### config.mk
export PLATFORM = asap7
export DESIGN_NAME = fifo_burst_drainer
export DESIGN_NICKNAME = d
export VERILOG_FILES = /design/src/rtl/fifo_burst_drainer_pkg.sv /design/src/rtl/fifo_burst_drainer.sv
export SDC_FILE = /design/constraint.sdc
export NUM_CORES = 1
export LEC_CHECK = 0
export BUFFER_PORTS_ARGS = -buffer_cell BUFx2_ASAP7_75t_R
export CAP_MARGIN = 15
export CORE_MARGIN = 1.2
export CORE_UTILIZATION = 55
export CORNER = TC
export CTS_BUF_LIST = BUFx4_ASAP7_75t_R BUFx8_ASAP7_75t_R BUFx16f_ASAP7_75t_R
export DETAILED_ROUTE_END_ITERATION = 10
export PLACE_DENSITY_LB_ADDON = 0.1
export SYNTH_ARGS = -nofsm -noshare
export SYNTH_HDL_FRONTEND = slang
export SYNTH_SLANG_ARGS = --single-unit
### constraint.sdc
# times in ps, capacitances in fF
create_clock -name clk -period 962 [get_ports clk]
set_clock_uncertainty 15 [all_clocks]
set_input_delay 48.1 -clock clk [delete_from_list [all_inputs] [get_ports clk]]
set_output_delay 48.1 -clock clk [all_outputs]
set_load 5 [all_outputs]
### src/rtl/fifo_burst_drainer_pkg.sv
// Shared definitions for the FWFT-FIFO to Avalon-MM burst drainer: state
// encodings, default geometry and the helpers that derive widths from it.
package fifo_burst_drainer_pkg;

    typedef enum logic [1:0] {
        IDLE      = 2'd0,
        WAIT_DATA = 2'd1,
        BURST     = 2'd2,
        DONE      = 2'd3
    } drainer_state_e;

    // Ceiling log2 as a plain loop so it elaborates identically everywhere.
    function automatic int clog2_int(input int value);
        int result;
        result = 0;
        while ((1 << result) < value) begin
            result = result + 1;
        end
        return result;
    endfunction

    function automatic int bytes_per_word(input int data_width);
        return data_width / 8;
    endfunction

    function automatic int burstcount_width(input int burst_len);
        return clog2_int(burst_len) + 1;
    endfunction

    localparam int DEF_DATA_WIDTH   = 32;
    localparam int DEF_BURST_LEN    = 16;
    localparam int BYTES_PER_WORD   = bytes_per_word(DEF_DATA_WIDTH);
    localparam int BURSTCOUNT_WIDTH = burstcount_width(DEF_BURST_LEN);

endpackage

### src/rtl/fifo_burst_drainer.sv
// Drains a first-word-fall-through FIFO into Avalon-MM burst writes, one full
// burst at a time, advancing the byte address until the word count is spent.
module fifo_burst_drainer
    import fifo_burst_drainer_pkg::*;
#(
    parameter int DATA_WIDTH = DEF_DATA_WIDTH,
    parameter int ADDR_WIDTH = 32,
    parameter int BURST_LEN  = DEF_BURST_LEN,
    parameter int USED_WIDTH = 10,
    parameter int LEN_WIDTH  = 24
) (
    input  logic                          clk,
    input  logic                          rst_n,
    input  logic                          start,
    input  logic [ADDR_WIDTH-1:0]         base_addr,
    input  logic [LEN_WIDTH-1:0]          total_words,
    output logic                          busy,
    output logic                          done,
    input  logic [DATA_WIDTH-1:0]         fifo_rd_data,
    input  logic [USED_WIDTH-1:0]         fifo_used_w,
    output logic                          fifo_rd_en,
    output logic [ADDR_WIDTH-1:0]         avm_address,
    output logic                          avm_write,
    output logic [DATA_WIDTH-1:0]         avm_writedata,
    output logic [$clog2(BURST_LEN):0]    avm_burstcount,
    output logic [DATA_WIDTH/8-1:0]       avm_byteenable,
    input  logic                          avm_waitrequest
);

    localparam int BPW        = bytes_per_word(DATA_WIDTH);
    localparam int BCW        = burstcount_width(BURST_LEN);
    localparam int ALIGN_BITS = clog2_int(BPW);
    localparam int CMP_W      = (USED_WIDTH > BCW) ? USED_WIDTH : BCW;

    localparam logic [ADDR_WIDTH-1:0] ALIGN_MASK =
        ~ADDR_WIDTH'((64'd1 << ALIGN_BITS) - 64'd1);
    localparam logic [ADDR_WIDTH-1:0] WORD_BYTES = ADDR_WIDTH'(BPW);

    drainer_state_e          state_q, state_d;
    logic [ADDR_WIDTH-1:0]   addr_q, addr_d;
    logic [LEN_WIDTH-1:0]    remain_q, remain_d;
    logic [BCW-1:0]          beat_cnt_q, beat_cnt_d;
    logic [ADDR_WIDTH-1:0]   avm_address_q, avm_address_d;
    logic [BCW-1:0]          avm_burstcount_q, avm_burstcount_d;
    logic                    avm_write_q, avm_write_d;

    logic [BCW-1:0]          burst_words;
    logic                    data_ready;
    logic                    beat_accept;
    logic                    last_beat;

    // Tail bursts shrink to whatever is left of the transfer.
    always_comb begin
        burst_words = BCW'(BURST_LEN);
        if (remain_q < LEN_WIDTH'(BURST_LEN)) begin
            burst_words = BCW'(remain_q);
        end
    end

    assign data_ready  = CMP_W'(fifo_used_w) >= CMP_W'(burst_words);
    assign beat_accept = avm_write_q & ~avm_waitrequest;
    assign last_beat   = beat_accept && (beat_cnt_q == BCW'(1));

    always_comb begin
        state_d          = state_q;
        addr_d           = addr_q;
        remain_d         = remain_q;
        beat_cnt_d       = beat_cnt_q;
        avm_address_d    = avm_address_q;
        avm_burstcount_d = avm_burstcount_q;
        avm_write_d      = avm_write_q;

        unique case (state_q)
            IDLE: begin
                if (start) begin
                    if (total_words != '0) begin
                        addr_d   = base_addr & ALIGN_MASK;
                        remain_d = total_words;
                        state_d  = WAIT_DATA;
                    end else begin
                        state_d = DONE;
                    end
                end
            end

            WAIT_DATA: begin
                // Only commit to a burst once every beat is already in the FIFO.
                if (data_ready) begin
                    avm_address_d    = addr_q;
                    avm_burstcount_d = burst_words;
                    beat_cnt_d       = burst_words;
                    avm_write_d      = 1'b1;
                    state_d          = BURST;
                end
            end

            BURST: begin
                if (beat_accept) begin
                    beat_cnt_d = beat_cnt_q - BCW'(1);
                end
                if (last_beat) begin
                    avm_write_d = 1'b0;
                    addr_d      = addr_q + ADDR_WIDTH'(avm_burstcount_q) * WORD_BYTES;
                    remain_d    = remain_q - LEN_WIDTH'(avm_burstcount_q);
                    if (remain_q == LEN_WIDTH'(avm_burstcount_q)) begin
                        state_d = DONE;
                    end else begin
                        state_d = WAIT_DATA;
                    end
                end
            end

            DONE: begin
                state_d = IDLE;
            end

            default: begin
                state_d = IDLE;
            end
        endcase
    end

    always_ff @(posedge clk) begin
        if (!rst_n) begin
            state_q          <= IDLE;
            addr_q           <= '0;
            remain_q         <= '0;
            beat_cnt_q       <= '0;
            avm_address_q    <= '0;
            avm_burstcount_q <= '0;
            avm_write_q      <= 1'b0;
        end else begin
            state_q          <= state_d;
            addr_q           <= addr_d;
            remain_q         <= remain_d;
            beat_cnt_q       <= beat_cnt_d;
            avm_address_q    <= avm_address_d;
            avm_burstcount_q <= avm_burstcount_d;
            avm_write_q      <= avm_write_d;
        end
    end

    // The FIFO pops on exactly the edge the slave takes the beat.
    assign fifo_rd_en     = beat_accept;
    assign avm_writedata  = fifo_rd_data;
    assign avm_address    = avm_address_q;
    assign avm_burstcount = avm_burstcount_q;
    assign avm_write      = avm_write_q;
    assign avm_byteenable = '1;
    assign busy           = (state_q != IDLE);
    assign done           = (state_q == DONE);

endmodule
### asap7_excerpts/config.mk
# Some lines of asap7/config.mk
# The design's config.mk overrides what is set with ?=.
export DONT_USE_CELLS          = *x1p*_ASAP7* *xp*_ASAP7*
export DONT_USE_CELLS          += SDF* ICG*
export PLACE_DENSITY ?= 0.60
export MIN_ROUTING_LAYER       ?= M2
export MIN_CLK_ROUTING_LAYER   ?= M4
export MAX_ROUTING_LAYER       ?= M7
### asap7_excerpts/tech.lef
# Some lines of asap7/lef/asap7_tech_1x_201209.lef
LAYER M1
  TYPE ROUTING ;
  DIRECTION VERTICAL ;
  PITCH 0.036 ;
  WIDTH 0.018 ;
END M1
LAYER M2
  TYPE ROUTING ;
  DIRECTION HORIZONTAL ;
  WIDTH 0.018 ;
  PITCH 0.045 0.036 ;
END M2
LAYER M3
  TYPE ROUTING ;
  DIRECTION VERTICAL ;
  PITCH 0.036 ;
  WIDTH 0.018 ;
END M3
LAYER M4
  TYPE ROUTING ;
  DIRECTION HORIZONTAL ;
  PITCH 0.048 ;
  WIDTH 0.024 ;
END M4
LAYER M5
  TYPE ROUTING ;
  DIRECTION VERTICAL ;
  PITCH 0.048 ;
  WIDTH 0.024 ;
END M5
LAYER M6
  TYPE ROUTING ;
  DIRECTION HORIZONTAL ;
  PITCH 0.064 ;
  WIDTH 0.032 ;
END M6
LAYER M7
  TYPE ROUTING ;
  DIRECTION VERTICAL ;
  PITCH 0.064 ;
  WIDTH 0.032 ;
  TYPE ROUTING ;
  DIRECTION VERTICAL ;
END M7
# Some lines of asap7/lef/asap7sc7p5t_28_R_1x_220121a.lef
SITE asap7sc7p5t
  CLASS CORE ;
  SIZE 0.054 BY 0.270 ;
END asap7sc7p5t
### asap7_excerpts/setRC.tcl
# Some lines of asap7/setRC.tcl
# kohm/um and fF/um, for estimates until the routed wires are extracted.
set_layer_rc -layer M2 -resistance 4.62311E-02 -capacitance 1.84542E-01
set_layer_rc -layer M3 -resistance 3.63251E-02 -capacitance 1.53955E-01
set_layer_rc -layer M4 -resistance 2.03083E-02 -capacitance 1.89434E-01
set_layer_rc -layer M5 -resistance 1.93005E-02 -capacitance 1.71593E-01
set_layer_rc -layer M6 -resistance 1.18619E-02 -capacitance 1.76146E-01
set_layer_rc -layer M7 -resistance 1.25311E-02 -capacitance 1.47030E-01
set_wire_rc -signal -resistance 3.23151E-02 -capacitance 1.73323E-01
set_wire_rc -clock -resistance 5.13971E-02 -capacitance 1.44549E-01
### asap7_excerpts/cells.lib
/* Excerpt of the cell library that the flow read, with its values unchanged. It holds, for a
   selection of cell families, the type with the most total area after synthesis of the first run.
   Some cells of the worst setup path after synthesis of the first run are included. Delay tables
   are given for some arcs of that path, cut to the rows and columns near its slews and loads. Of an
   arc's conditions, only those that set its delay on the path are kept. Units and nominal
   conditions, the same in each file, are given once. Other cells, attributes and tables are
   omitted. */
/* asap7/lib/NLDM/asap7sc7p5t_INVBUF_RVT_TT_nldm_220122.lib.gz */
library (asap7sc7p5t_INVBUF_RVT_TT_nldm_211120) {
  delay_model : table_lookup;
  capacitive_load_unit (1,ff);
  leakage_power_unit : "1pW";
  time_unit : "1ps";
  voltage_unit : "1V";
  nom_temperature : 25;
  nom_voltage : 0.7;
  operating_conditions (PVT_0P7V_25C) {
    process : 1;
    temperature : 25;
    voltage : 0.7;
  }
  lu_table_template (delay_template_7x7_x1) {
    variable_1 : input_net_transition;
    variable_2 : total_output_net_capacitance;
  }
  cell (BUFx2_ASAP7_75t_R) {
    area : 0.0729;
    leakage_power () {
      value : 136.426;
    }
    pin (Y) {
      direction : output;
      function : "A";
      timing () {
        related_pin : "A";
        timing_sense : positive_unate;
        timing_type : combinational;
        cell_rise (delay_template_7x7_x1) {
          index_1 ("40, 80");
          index_2 ("5.76, 11.52, 23.04");
          values ( \
            "37.1229, 48.6769, 71.4952", \
            "44.615, 56.2311, 79.1033" \
          );
        }
      }
    }
    pin (A) {
      direction : input;
      capacitance : 0.534279;
    }
  }
}
/* asap7/lib/NLDM/asap7sc7p5t_OA_RVT_TT_nldm_211120.lib.gz */
library (asap7sc7p5t_OA_RVT_TT_nldm_211120) {
  lu_table_template (delay_template_7x7_x1) {
    variable_1 : input_net_transition;
    variable_2 : total_output_net_capacitance;
  }
  cell (OA211x2_ASAP7_75t_R) {
    area : 0.11664;
    leakage_power () {
      value : 158.446;
    }
    pin (Y) {
      direction : output;
      function : "(A1 * B * C) + (A2 * B * C)";
    }
    pin (A1) {
      direction : input;
      capacitance : 0.488092;
    }
    pin (A2) {
      direction : input;
      capacitance : 0.516908;
    }
    pin (B) {
      direction : input;
      capacitance : 0.393812;
    }
    pin (C) {
      direction : input;
      capacitance : 0.404454;
    }
  }
  cell (OA21x2_ASAP7_75t_R) {
    area : 0.10206;
    pin (Y) {
      direction : output;
      function : "(A1 * B) + (A2 * B)";
      timing () {
        related_pin : "B";
        timing_sense : positive_unate;
        timing_type : combinational;
        when : "(A1 * !A2)";
        cell_rise (delay_template_7x7_x1) {
          index_1 ("5, 10, 20");
          index_2 ("1.44, 2.88, 5.76");
          values ( \
            "21.7928, 25.4705, 31.8497", \
            "22.9436, 26.6196, 33.0126", \
            "25.2324, 28.9025, 35.2839" \
          );
        }
      }
    }
    pin (A1) {
      direction : input;
      capacitance : 0.554684;
    }
    pin (A2) {
      direction : input;
      capacitance : 0.584891;
    }
    pin (B) {
      direction : input;
      capacitance : 0.572654;
    }
  }
}
/* asap7/lib/NLDM/asap7sc7p5t_SEQ_RVT_TT_nldm_220123.lib */
library (asap7sc7p5t_SEQ_RVT_TT_nldm_220123) {
  lu_table_template (delay_template_7x7) {
    variable_1 : input_net_transition;
    variable_2 : total_output_net_capacitance;
  }
  cell (DFFHQNx1_ASAP7_75t_R) {
    area : 0.2916;
    leakage_power () {
      value : 229.737;
    }
    pin (QN) {
      direction : output;
      function : "IQN";
      timing () {
        related_pin : "CLK";
        timing_sense : non_unate;
        timing_type : rising_edge;
        cell_rise (delay_template_7x7) {
          index_1 ("5, 10");
          index_2 ("2.88, 5.76, 11.52");
          values ( \
            "59.6949, 73.0025, 96.6372", \
            "61.4278, 74.7336, 98.3684" \
          );
        }
      }
    }
    pin (CLK) {
      direction : input;
      capacitance : 0.474736;
    }
    pin (D) {
      direction : input;
      capacitance : 0.558822;
    }
    ff (IQN,IQNN) {
      clocked_on : "CLK";
      next_state : "!D";
    }
  }
}
/* asap7/lib/NLDM/asap7sc7p5t_SIMPLE_RVT_TT_nldm_211120.lib.gz */
library (asap7sc7p5t_SIMPLE_RVT_TT_nldm_211120) {
  lu_table_template (delay_template_7x7_x1) {
    variable_1 : input_net_transition;
    variable_2 : total_output_net_capacitance;
  }
  cell (AND4x1_ASAP7_75t_R) {
    area : 0.10206;
    pin (Y) {
      direction : output;
      function : "(A * B * C * D)";
      timing () {
        related_pin : "D";
        timing_sense : positive_unate;
        timing_type : combinational;
        cell_rise (delay_template_7x7_x1) {
          index_1 ("5, 10");
          index_2 ("0.72, 1.44, 2.88");
          values ( \
            "29.5886, 33.749, 40.7354", \
            "30.4969, 34.6569, 41.6379" \
          );
        }
      }
    }
    pin (A) {
      direction : input;
      capacitance : 0.59462;
    }
    pin (B) {
      direction : input;
      capacitance : 0.552521;
    }
    pin (C) {
      direction : input;
      capacitance : 0.549304;
    }
    pin (D) {
      direction : input;
      capacitance : 0.567779;
    }
  }
  cell (NAND3x1_ASAP7_75t_R) {
    area : 0.16038;
    pin (Y) {
      direction : output;
      function : "(!A) + (!B) + (!C)";
      timing () {
        related_pin : "C";
        timing_sense : negative_unate;
        timing_type : combinational;
        cell_rise (delay_template_7x7_x1) {
          index_1 ("10, 20, 40, 80");
          index_2 ("2.88, 5.76");
          values ( \
            "24.9986, 36.5961", \
            "28.6298, 40.2917", \
            "36.1532, 47.869", \
            "49.5741, 63.0494" \
          );
        }
      }
    }
    pin (A) {
      direction : input;
      capacitance : 1.29358;
    }
    pin (B) {
      direction : input;
      capacitance : 1.26033;
    }
    pin (C) {
      direction : input;
      capacitance : 1.208;
    }
  }
  cell (OR3x1_ASAP7_75t_R) {
    area : 0.08748;
    leakage_power () {
      value : 98.7865;
    }
    pin (Y) {
      direction : output;
      function : "(A) + (B) + (C)";
      timing () {
        related_pin : "C";
        timing_sense : positive_unate;
        timing_type : combinational;
        cell_rise (delay_template_7x7_x1) {
          index_1 ("10, 20, 40");
          index_2 ("0.72, 1.44");
          values ( \
            "16.0139, 19.159", \
            "19.1532, 22.2542", \
            "23.645, 26.787" \
          );
        }
      }
    }
    pin (A) {
      direction : input;
      capacitance : 0.591509;
    }
    pin (B) {
      direction : input;
      capacitance : 0.553062;
    }
    pin (C) {
      direction : input;
      capacitance : 0.553348;
    }
  }
  cell (OR5x1_ASAP7_75t_R) {
    area : 0.11664;
    pin (Y) {
      direction : output;
      function : "(A) + (B) + (C) + (D) + (E)";
      timing () {
        related_pin : "E";
        timing_sense : positive_unate;
        timing_type : combinational;
        cell_fall (delay_template_7x7_x1) {
          index_1 ("40, 80, 160");
          index_2 ("0.72, 1.44, 2.88");
          values ( \
            "51.6454, 56.1852, 63.4548", \
            "56.4926, 61.1164, 68.4875", \
            "62.7173, 67.5539, 75.1443" \
          );
        }
      }
    }
    pin (A) {
      direction : input;
      capacitance : 0.516661;
    }
    pin (B) {
      direction : input;
      capacitance : 0.469667;
    }
    pin (C) {
      direction : input;
      capacitance : 0.468006;
    }
    pin (D) {
      direction : input;
      capacitance : 0.468636;
    }
    pin (E) {
      direction : input;
      capacitance : 0.505944;
    }
  }
}
# --- Use of the excerpt's cells after synthesis of the first run ---
synth_cells_by_type:
  columns: ["lib_cell", "n", "area_um2"]
  rows:
  - ["DFFHQNx1", 97, 28.285]
  - ["OA211x2", 61, 7.115]
  - ["BUFx2", 92, 6.707]
  - ["OR3x1", 68, 5.949]
  - ["OA21x2", 56, 5.715]
  - ["AND4x1", 21, 2.143]
  - ["OR5x1", 7, 0.816]
  - ["NAND3x1", 3, 0.481]
  - ["other types (30)", 416, 37.573]
  - ["total", 821, 94.785]

# --- Slew, load and delay along the worst setup path after synthesis of the first run ---
# OpenSTA, ideal clock, no wires.
synth_path_start:
  path_kind: "reg-to-reg"
  launch_clock_arrival_ps: 0.0
synth_path_arcs:
  columns: ["lib_cell", "pins", "edge_in_out", "input_slew_ps", "output_load_fF", "arc_delay_ps"]
  rows:
  - ["DFFHQNx1", "CLK to QN", "rise to rise", 0.0, 4.18, 64.0]
  - ["NAND2x1", "B to Y", "rise to fall", 47.8, 6.68, 37.5]
  - ["OR5x1", "E to Y", "fall to fall", 50.3, 0.57, 51.9]
  - ["OR4x1", "D to Y", "fall to fall", 15.2, 2.68, 48.4]
  - ["NAND3x1", "C to Y", "fall to rise", 27.4, 4.31, 37.2]
  - ["BUFx2", "A to Y", "rise to rise", 52.1, 6.42, 40.7]
  - ["OR3x1", "C to Y", "rise to rise", 32.5, 0.57, 21.3]
  - ["OA21x2", "B to Y", "rise to rise", 9.2, 0.57, 20.5]
  - ["AND4x1", "D to Y", "rise to rise", 8.8, 0.56, 29.3]
synth_path_end:
  t_arrival_ps: 350.9
  required_time_ps: 926.4
  setup_slack_ps: 575.5

==> results.md, run 1 <==
- Clock Tree Buf Depth: 2
- Die Y: 15.5 um
- Number of max-cap violations: 0
- Post-CTS setup buffers: 0
- Core Area: 169 sq um
- Util after Layout: 0.597
- CTS Buf Count: 9
- HP Class: in2reg
- Critical path endpoint category: flip-flop
- Synthesis Warnings: 1
- Syn_area_per_cell: 0.115 sq um
- Largest net degree at the start of global routing: 90
- Pre-antenna DRT Iters: 4
- Crit path kind: reg2reg
- Clk slew on worst S/H paths: 31 ps
- Area share of the largest cell type after synthesis: 0.298
- Cell mode on critical path: AND2x2
- CTS Sinks: 97
- # rows: 48
- Global-route wire length before repair: 3.54 mm
- Root buf cell: BUFx4
- Sequential share of the synthesized area: 0.298
- Crit path time final: 495 ps
- Remaining DRCs: 0
- Final Total Pwr: 498 uW
- Crit path DAT: 542 ps
- Crit-path slowest cell: DFFHQNx1
- Final setup violation count: 0
- Multi-input gate area: ~55 sq um
- Setup TNS: 0 ps
- CP bufs+invs: 1
- I/O pin count: 179
- Avg Vias per Cell: 7.99
- Gr usage total: 0.110
- Yosys cell types: 38
- Final period util: 0.514
- Fin cells: 957
- Yosys reg bits: 97
- CP Cell Sequence: AND5x1, AND4x1, AO31x2, AND2x2, INVx1, AND2x2, OA211x2
- Final wirelength: 2.23 mm
- Die W: 15.5 um
- Post-layout net count: 960
- Vias in the first global route: between 7000 and 8000
- Fillers: just under 1000
- Worst-Skew Late Latency: about 67 ps
- CTS tree: built
- Slew HR: 0.296
- Worst path top cell family by delay: simple AND/OR/NAND/NOR gates
- Buffers on Ports: 106
- RSZ-0062 raised after global routing: no
- Critical path fanouts, max: 42
- Main area contributors after synthesis: DFFHQNx1 (30%), OA211x2 (7.5%), BUFx2 (7.1%)
- Share of cells above drive strength 1: 0.384
- Grt total ovfl: 0
- Power per cell area: approximately 4900 nW/um^2
- Area leader, netlist: DFFHQNx1
- Worst slew pin tran: 225 ps
- Final HPWL DP: 1.53 mm
- Antenna-violating nets left: 0
- Vias: 7646
- H-tree depth: 3
- Final Hold Viols: 0
- GPL Wtd Cong: 0.560
- Syn Inst Count: slightly above 800
- Max Freq: 2.02 GHz
- Starting density of the core: 0.560
- Avg WL per Cell: 2.32 um
- Inserted Diodes: 0
- Reg area: ~28 sq um
- DRT iter0 DRCs: between 200 and 250
- Worst Setup Start Kind: flip-flop
- Max rail drop VDD: about 1.4 mV
- Critical path required time: a little over 1000 ps
- Synth Cell Area: 94.8 sq um
- # placed instances: approximately 930
- Area of the die: between 200 and 250 sq um
- Outcome: completed
- Leak: about 0.086 uW
- Crit-path max cell delay: 75 ps
- Max-slew violation count: 0
- Synth-to-layout area growth: 6.74%
==> worst reg2reg max path: cells and delay by family, from the launching register on <==
kind                   cells  stage delay, ps
buffers and inverters      1              38
AO/OA/AOI/OAI              2              97
flip-flops                 1              75
AND/OR/NAND/NOR            4             265
==> path summary, 6_finish.rpt <==
check	slack, ps	depth (start not counted)	start	endpoint
worst max-delay path	467	7	remain_q[5]$_SDFFE_PN0P_	avm_address[24]$_SDFFE_PN0P_
worst min-delay path	3	3	base_addr[19]	addr_q[19]$_SDFFE_PN0P_
worst max register to register	467	7	remain_q[5]$_SDFFE_PN0P_	avm_address[24]$_SDFFE_PN0P_
worst min register to register	50	1	remain_q[9]$_SDFFE_PN0P_	remain_q[9]$_SDFFE_PN0P_
==> metal layers <==
metal / up-vias / wire length (um) / GRT usage
M1: 2929 / - / -
M7: - / 0 / 0
M2: 4079 / 767 / 0.230
M5: 12 / 101 / 0.0367
M4: 130 / 217 / 0.0260
M6: 0 / 4 / 0.00312
M3: 496 / 1130 / 0.239
==> Yosys cell counts, drive strengths merged <==
cell type    n
AND2        38
AND3        31
AND4        21
AND5         8
AO21        50
AO22         6
AO31         2
AO32        15
AOI21       17
AOI211       3
AOI22        3
AOI221       1
BUF         99
DFFHQN      97
FA           2
INV        100
MAJ          6
NAND2       32
NAND3        3
NOR2        10
NOR3         1
OA21        56
OA211       61
OA22         2
OA222        1
OA31         1
OAI21       21
OAI22        7
OR2         15
OR3         68
OR4         21
OR5          7
TIEHI        1
TIELO        1
XNOR2       13
XOR2         1
==> cell families after synthesis <==
| group | count (synthesis) | share of synthesized area |
|---|---|---|
| AO/OA/AOI/OAI | 246 | 0.290 |
| XOR/XNOR | 14 | 0.0237 |
| adder cells (fa/ha/maj) | 8 | 0.0126 |
| buffers and inverters | 199 | 0.125 |
| flip-flops | 97 | 0.298 |
| other | 2 | 0.000923 |
| AND/OR/NAND/NOR | 255 | 0.250 |
==> flip-flops by register name, indices dropped and copies added, names as in the netlist <==
register        cells
addr_q             30
avm_address        30
avm_burstcount      5
avm_write           1
beat_cnt_q          5
remain_q           24
state_q             2
==> power breakdown <==
group / switching, uW / total [uW] / internal (uW)
sequential: 25.4 / 187 / 162
clock: 44.6 / 74.8 / 30.2
combinational: 127 / 236 / 109
total: 197 / 498 / 301
==> cell usage in the layout, fill, tap and decap left out, types with 13 or more instances in the layout <==
| master | n |
|---|---|
| AND2x2 | 38 |
| AND3x1 | 31 |
| AND4x1 | 21 |
| AO21x1 | 50 |
| AO32x1 | 15 |
| AOI21x1 | 17 |
| BUFx2 | 114 |
| DFFHQNx1 | 97 |
| INVx1 | 100 |
| NAND2x1 | 32 |
| OA211x2 | 61 |
| OA21x2 | 56 |
| OAI21x1 | 21 |
| OR2x2 | 15 |
| OR3x1 | 68 |
| OR4x1 | 21 |
| XNOR2x2 | 13 |
==> cell type report <==
type                       instances  share of cell area
clock buffer                      12              0.0143
clock inverter                     4             0.00591
inverter                         100              0.0432
multi-input combinational        523               0.540
sequential                        97               0.280
tap                               96              0.0277
tie                                6             0.00259
timing repair buffer             119              0.0870
==> per-stage QoR <==
step / setup WS [ps] / hold slack (ps) / cell area, sq um
floorplan: 575 / 47.5 / 95.0
global placement: 479 / 51.0 / 98.5
detailed placement: 472 / 51.0 / 98.5
finish: 467 / 2.77 / 101
global route: 446 / 0.190 / 101
CTS: 464 / 0.208 / 101
==> repair_timing <==
action / CTS / global route
hold buffers: 5 / 3
endpoints found under the hold margin: 5 / 3
gates resized for setup: 0 / 0
Note: power is estimated with default switching activity, not from simulation.
==> run 2: changes to the inputs <==
Clock period 962 ps to 460 ps, I/O delays scaled along.
==> results.md, run 2 (same netlist as run 1, synthesis figures left out) <==
- Outcome: completed
- Largest net degree at the start of global routing: 80 (-11%)
- Clock Tree Buf Depth: 2 (unchanged)
- Worst r2r src: remain_q[5]$_SDFFE_PN0P_
- H-tree depth: 3 (unchanged)
- Max rail drop VDD: 2.32 mV (+65%)
- FF-to-FF End: avm_address[29]$_SDFFE_PN0P_
- Most common cell after layout, fill and taps aside: BUFx2
- Synth-to-layout area growth: 12.1%
- Critical path endpoint category: flip-flop
- Post-CTS setup buffers: 0 (unchanged)
- Util after Layout: 0.627 (+0.0300)
- CP Cell Sequence: AND5x1, NAND3x1, OR4x1, AO21x1, OAI21x1, AND2x2, OA211x2
- Share of cells above drive strength 1: 0.432 (+0.0475)
- DRT iter0 DRCs: 237 (+6.8%)
- Sw Ratio: 0.399 (+0.00362)
- Final setup violation count: 0 (unchanged)
- M2 Routed Length: 772 um (+0.65%)
- Crit path DAT: 465 ps (-77 ps)
- Buffers on Ports: 106 (unchanged)
- Core Area: 169 sq um (unchanged)
- DR WL M3: 1.14 mm (+0.79%)
- M4 WL: 217 um (unchanged)
- Critical path fanouts, max: 34 (-19%)
- Crit path kind: reg2reg
- Antenna-violating nets left: 0 (unchanged)
- Worst r2r path cells: 7 (unchanged)
- Number of max-cap violations: 0 (unchanged)
- Root buf cell: BUFx4
- Starting density of the core: 0.560 (unchanged)
- Fillers: 934 (-4.3%)
- Worst slew pin tran: 181 ps (-43.9 ps)
- Min-delay src: total_words[7]
- Final Hold Viols: 0 (unchanged)
- Max-slew violation count: 0 (unchanged)
- Power Internal: 623 uW (+110%)
- Crit-path slowest cell: DFFHQNx1
- CTS Buf Count: 9 (unchanged)
- Global-route wire length before repair: 3.51 mm (-0.76%)
- Vias: 7929 (+3.7%)
- Crit-path max cell delay: 73 ps (about the same)
- Remaining DRCs: 0 (unchanged)
- Grt total ovfl: 0 (unchanged)
- I/O pin count: 179 (unchanged)
- Pre-antenna DRT Iters: 4 (unchanged)
- Avg Vias per Cell: 7.71 (-3.6%)
- Area of the die: 241 sq um (unchanged)
- Critical path required time: 500 ps (-510 ps)
- # rows: 48 (unchanged)
- Inserted Diodes: 0 (unchanged)
- Vias in the first global route: 7374 (+0.92%)
- Setup TNS: 0 ps (unchanged)
- Worst-Skew Late Latency: 68 ps (about the same)
- Gr usage total: 0.110 (-0.000634)
- Crit path time final: 426 ps (-68.7 ps)
- Die W: 15.5 um (unchanged)
- Avg WL per Cell: 2.17 um (-6.5%)
- Cell Area, Placed: 99.7 sq um (+1.2%)
- Design area: 106 sq um (+5.0%)
- Slew HR: 0.433 (+0.137)
- Reg2Reg Setup Slack: 34 ps (-433 ps)
- Die Y: 15.5 um (unchanged)
- Clk pwr share: 0.133 (-0.017)
- WHS: 4.11 ps (+1.34 ps)
- Sequential share of power: 0.374 (-0.002)
- Hold Crit Depth: 4 (+1)
- RSZ-0062 raised after global routing: no
- GPL Wtd Cong: 0.558 (-0.37%)
- Fin cells: 1029 (+7.5%)
- Clk slew on worst S/H paths: 29 ps (-2 ps)
- Worst Setup Start Kind: flip-flop
- # placed instances: 944 (+1.2%)
- CTS Sinks: 97 (unchanged)
- HP Class: in2reg
- Final period util: 0.926 (+0.412)
- Final wirelength: 2.24 mm (+0.58%)
- Comb power frac: 0.493 (+0.019)
- Final HPWL DP: 1.59 mm (+3.9%)
- Commonest non-fill, non-tap cells in the layout: BUFx2 (175), INVx1 (100), DFFHQNx1 (97)
- Worst Hold Path EP: remain_q[7]$_SDFFE_PN0P_
- Leak: 0.0921 uW (+6.6%)
- Power per cell area: 9740 nW/um^2 (+98%)
- Post_cts resized: 0 (unchanged)
- Switch Pwr: 413 uW (+110%)
- Post-layout net count: 1032 (+7.5%)
- CTS tree: built
- Max Freq: 2.35 GHz (+16%)
- CTS Hold Bufs: 62 (+57)
==> run 2: cell count changes in the layout (fill, tap and decap cells not counted), sizes merged <==
| cell | delta |
|---|---|
| BUF | +70 |
| INV | +3 |
| CKINVDC | -1 |
==> run 2: how the worst max path moves through the flow <==
stage / from / endpoint / slack (ps)
6_report: remain_q[5]$_SDFFE_PN0P_ / avm_address[29]$_SDFFE_PN0P_ / 34
5_1_grt: remain_q[5]$_SDFFE_PN0P_ / avm_address[29]$_SDFFE_PN0P_ / 21
4_1_cts: remain_q[5]$_SDFFE_PN0P_ / avm_address[28]$_SDFFE_PN0P_ / 39
3_5_place_dp: remain_q[5]$_SDFFE_PN0P_ / avm_address[27]$_SDFFE_PN0P_ / 39
3_3_place_gp: remain_q[5]$_SDFFE_PN0P_ / avm_address[29]$_SDFFE_PN0P_ / 44
2_1_floorplan: state_q[1]$_SDFFE_PN0P_ / addr_q[15]$_SDFFE_PN0P_ / 73
==> run 2: routing by layer <==
layer  global-route usage  up-vias  share of wire
M3                  0.239      505           0.51
M5                 0.0381       12          0.045
M1                      -     3073              -
M4                 0.0264      117          0.097
M7                      0        -              0
M6                0.00312        0         0.0018
M2                  0.225     4222           0.34
==> run 2: per-stage QoR <==
step	setup slack, ps	power [uW]
floorplan	73.5	838
CTS	39.2	1030
global placement	44.2	890
global route	21.0	1070
detailed placement	38.8	895
finish	34.1	1040
==> run 2: critical path, delay by kind of cell (launching register included) <==
family,cells,cell delay [ps]
AND/OR/NAND/NOR,4,209
AO/OA/AOI/OAI,3,105
flip-flops,1,73
==> run 2: power by group through the flow <==
stage / Combinational [uW] / Sequential, uW / Clock, uW
2_1_floorplan: 453 / 385 / 0
3_3_place_gp: 492 / 398 / 0
3_5_place_dp: 496 / 399 / 0
4_1_cts: 507 / 387 / 138
5_1_grt: 531 / 391 / 146
6_report: 510 / 387 / 138
==> run 2: cell type report <==
cell class / instances / area, sq um / share of cell area
flip-flops and latches: 97 / 28.3 / 0.266
inverters: 100 / 4.37 / 0.0412
well taps: 96 / 2.80 / 0.0263
clock buffers: 10 / 1.02 / 0.00960
tie cells: 6 / 0.262 / 0.00247
clock inverters: 6 / 0.525 / 0.00494
multi-input cells: 523 / 54.6 / 0.514
repair buffers: 191 / 14.4 / 0.135
==> run 3: changes to the inputs <==
Settings changed: CORE_UTILIZATION 55 to 40.
==> results.md, run 3 (same netlist as run 1, synthesis figures left out) <==
- Core Area: 232 sq um (+37%)
- Leak: 0.0927 uW (+0.67%)
- Avg WL per Cell: 2.29 um (+5.2%)
- Setup TNS: 0 ps (unchanged)
- Worst Setup Start Kind: flip-flop
- Slew HR: 0.471 (+0.0376)
- Crit path DAT: 483 ps (+18 ps)
- CTS Sinks: 97 (unchanged)
- CTS tree: built
- Synth-to-layout area growth: 13.1%
- Largest net degree at the start of global routing: 80 (unchanged)
- Comb power frac: 0.490 (-0.003)
- Min-delay src: total_words[17]
- Remaining DRCs: 0 (unchanged)
- Critical path required time: 503 ps (+3 ps)
- Vias in the first global route: 7622 (+3.4%)
- Commonest non-fill, non-tap cells in the layout: BUFx2 (175), INVx1 (100), DFFHQNx1 (97)
- Sequential share of power: 0.368 (-0.006)
- Number of max-cap violations: 0 (unchanged)
- FF-to-FF End: addr_q[15]$_SDFFE_PN0P_
- Crit-path max cell delay: 77 ps (+4 ps)
- Crit path time final: 440 ps (+14.2 ps)
- Outcome: completed
- H-tree depth: 3 (unchanged)
- M4 WL: 178 um (-18%)
- Reg2Reg Setup Slack: 20 ps (-14 ps)
- Buffers on Ports: 106 (unchanged)
- Inserted Diodes: 0 (unchanged)
- Die W: 17.8 um (+15%)
- Sw Ratio: 0.396 (-0.00223)
- Worst r2r path cells: 9 (+2)
- Final period util: 0.957 (+0.0309)
- Final HPWL DP: 1.65 mm (+3.5%)
- Worst-Skew Late Latency: 69 ps (about the same)
- Antenna-violating nets left: 0 (unchanged)
- Max-slew violation count: 0 (unchanged)
- DRT iter0 DRCs: 195 (-18%)
- Critical path endpoint category: flip-flop
- RSZ-0062 raised after global routing: no
- Die Y: 17.8 um (+15%)
- Power Internal: 634 uW (+1.8%)
- Switch Pwr: 416 uW (+0.90%)
- HP Class: in2reg
- Global-route wire length before repair: 3.72 mm (+5.8%)
- Worst r2r src: state_q[1]$_SDFFE_PN0P_
- Dpl ws: 32.5 ps (-6.29 ps)
- CTS Buf Count: 9 (unchanged)
- Final wirelength: 2.39 mm (+6.7%)
- I/O pin count: 179 (unchanged)
- Gr usage total: 0.0885 (-0.0211)
- Grt total ovfl: 0 (unchanged)
- DR WL M3: 1.20 mm (+4.9%)
- M2 Routed Length: 924 um (+20%)
- Power per cell area: 9800 nW/um^2 (+0.60%)
- Crit path kind: reg2reg
- Design area: 107 sq um (+0.86%)
- Clk pwr share: 0.143 (+0.010)
- Final setup violation count: 0 (unchanged)
- Post-layout net count: 1032 (unchanged)
- Share of cells above drive strength 1: 0.431 (-0.000610)
- Cell Area, Placed: 100 sq um (+0.59%)
- Fillers: 1282 (+37%)
- Root buf cell: BUFx4
- Clk slew on worst S/H paths: 31 ps (+2 ps)
- Most common cell after layout, fill and taps aside: BUFx2
- Critical path fanouts, max: 53 (+56%)
- Avg Vias per Cell: 7.55 (-2.1%)
- CP Cell Sequence: NAND2x1, OR5x1, OR4x1, NAND3x1, BUFx6f, OR3x1, OA21x2, AND4x1, BUFx2
- Util after Layout: 0.462 (-0.165)
- Final WS setup: 19.8 ps (-14.2 ps)
- # rows: 56 (+17%)
- Crit-path slowest cell: DFFHQNx1
- Max rail drop VDD: 2.50 mV (+7.7%)
- Final Hold Viols: 0 (unchanged)
- Area of the die: 317 sq um (+31%)
- Vias: 7878 (-0.64%)
- Hold Crit Depth: 4 (unchanged)
- Worst slew pin tran: 169 ps (-12.0 ps)
- GPL Wtd Cong: 0.548 (-1.8%)
- Clock Tree Buf Depth: 2 (unchanged)
- Max Freq: 2.27 GHz (-3.2%)
- Post-CTS setup buffers: 0 (unchanged)
- Worst Hold Path EP: remain_q[17]$_SDFFE_PN0P_
- Starting density of the core: 0.409 (-0.151)
- Pre-antenna DRT Iters: 4 (unchanged)
==> run 3: changes by cell type in the layout (fill, tap and decap cells not counted), sizes merged <==
cell     delta
CKINVDC     +1
INV         -2
==> run 3: worst max path at each step <==
| stage | from | end | slack (ps) | cells past startpoint |
|---|---|---|---|---|
| finish | state_q[1]$_SDFFE_PN0P_ | addr_q[15]$_SDFFE_PN0P_ | 20 | 9 |
| global route | remain_q[5]$_SDFFE_PN0P_ | avm_address[25]$_SDFFE_PN0P_ | 9 | 7 |
| detailed placement | remain_q[5]$_SDFFE_PN0P_ | avm_address[27]$_SDFFE_PN0P_ | 33 | 7 |
| global placement | remain_q[5]$_SDFFE_PN0P_ | avm_address[28]$_SDFFE_PN0P_ | 36 | 7 |
| floorplan | state_q[1]$_SDFFE_PN0P_ | addr_q[15]$_SDFFE_PN0P_ | 73 | 8 |
| CTS | remain_q[5]$_SDFFE_PN0P_ | avm_address[25]$_SDFFE_PN0P_ | 29 | 7 |
==> run 3: layer usage <==
layer / vias up / share of wire / global-route usage
M1: 3072 / - / -
M2: 4264 / 0.39 / 0.198
M3: 417 / 0.50 / 0.187
M4: 103 / 0.075 / 0.0177
M5: 22 / 0.034 / 0.0237
M6: 0 / 0.0021 / 0.00310
M7: - / 0 / 0
==> run 3: repair_timing <==
item,CTS,global route
setup endpoints to repair,0,0
resized for setup,0,0
hold buffers,67,2
endpoints found under the hold margin,47,2
==> run 3: area by class of cell <==
type / count / area, sq um / share of cell area
Multi-Input combinational cell: 523 / 54.6 / 0.509
Sequential cell: 97 / 28.3 / 0.264
Timing Repair Buffer: 191 / 14.5 / 0.135
Inverter: 100 / 4.37 / 0.0408
Tap cell: 112 / 3.27 / 0.0305
Clock buffer: 10 / 1.24 / 0.0116
Clock inverter: 5 / 0.642 / 0.00599
Tie cell: 6 / 0.262 / 0.00245
==> run 3: worst max-delay path: cells and delay by family (launching register included) <==
kind	cells	cell delay [ps]
AO/OA/AOI/OAI	1	21
buffers and inverters	2	50
AND/OR/NAND/NOR	6	227
flip-flops	1	77
==> run 3: power groups by stage <==
stage	clock network, uW	logic, uW	registers, uW
CTS	151	514	387
finish	150	514	386
global placement	0	498	397
global route	158	539	391
floorplan	0	453	385
detailed placement	0	501	398
==> run 3: stage by stage <==
| stage | power, uW | instances | hold WS (ps) |
|---|---|---|---|
| final | 1050 | 1044 | 2.94 |
| after global routing | 1090 | 1044 | 0.958 |
| after CTS | 1050 | 1042 | 0.0936 |
| after detailed placement | 899 | 960 | 31.1 |
| after global placement | 895 | 960 | 31.1 |
| after floorplan | 838 | 825 | 28.8 |
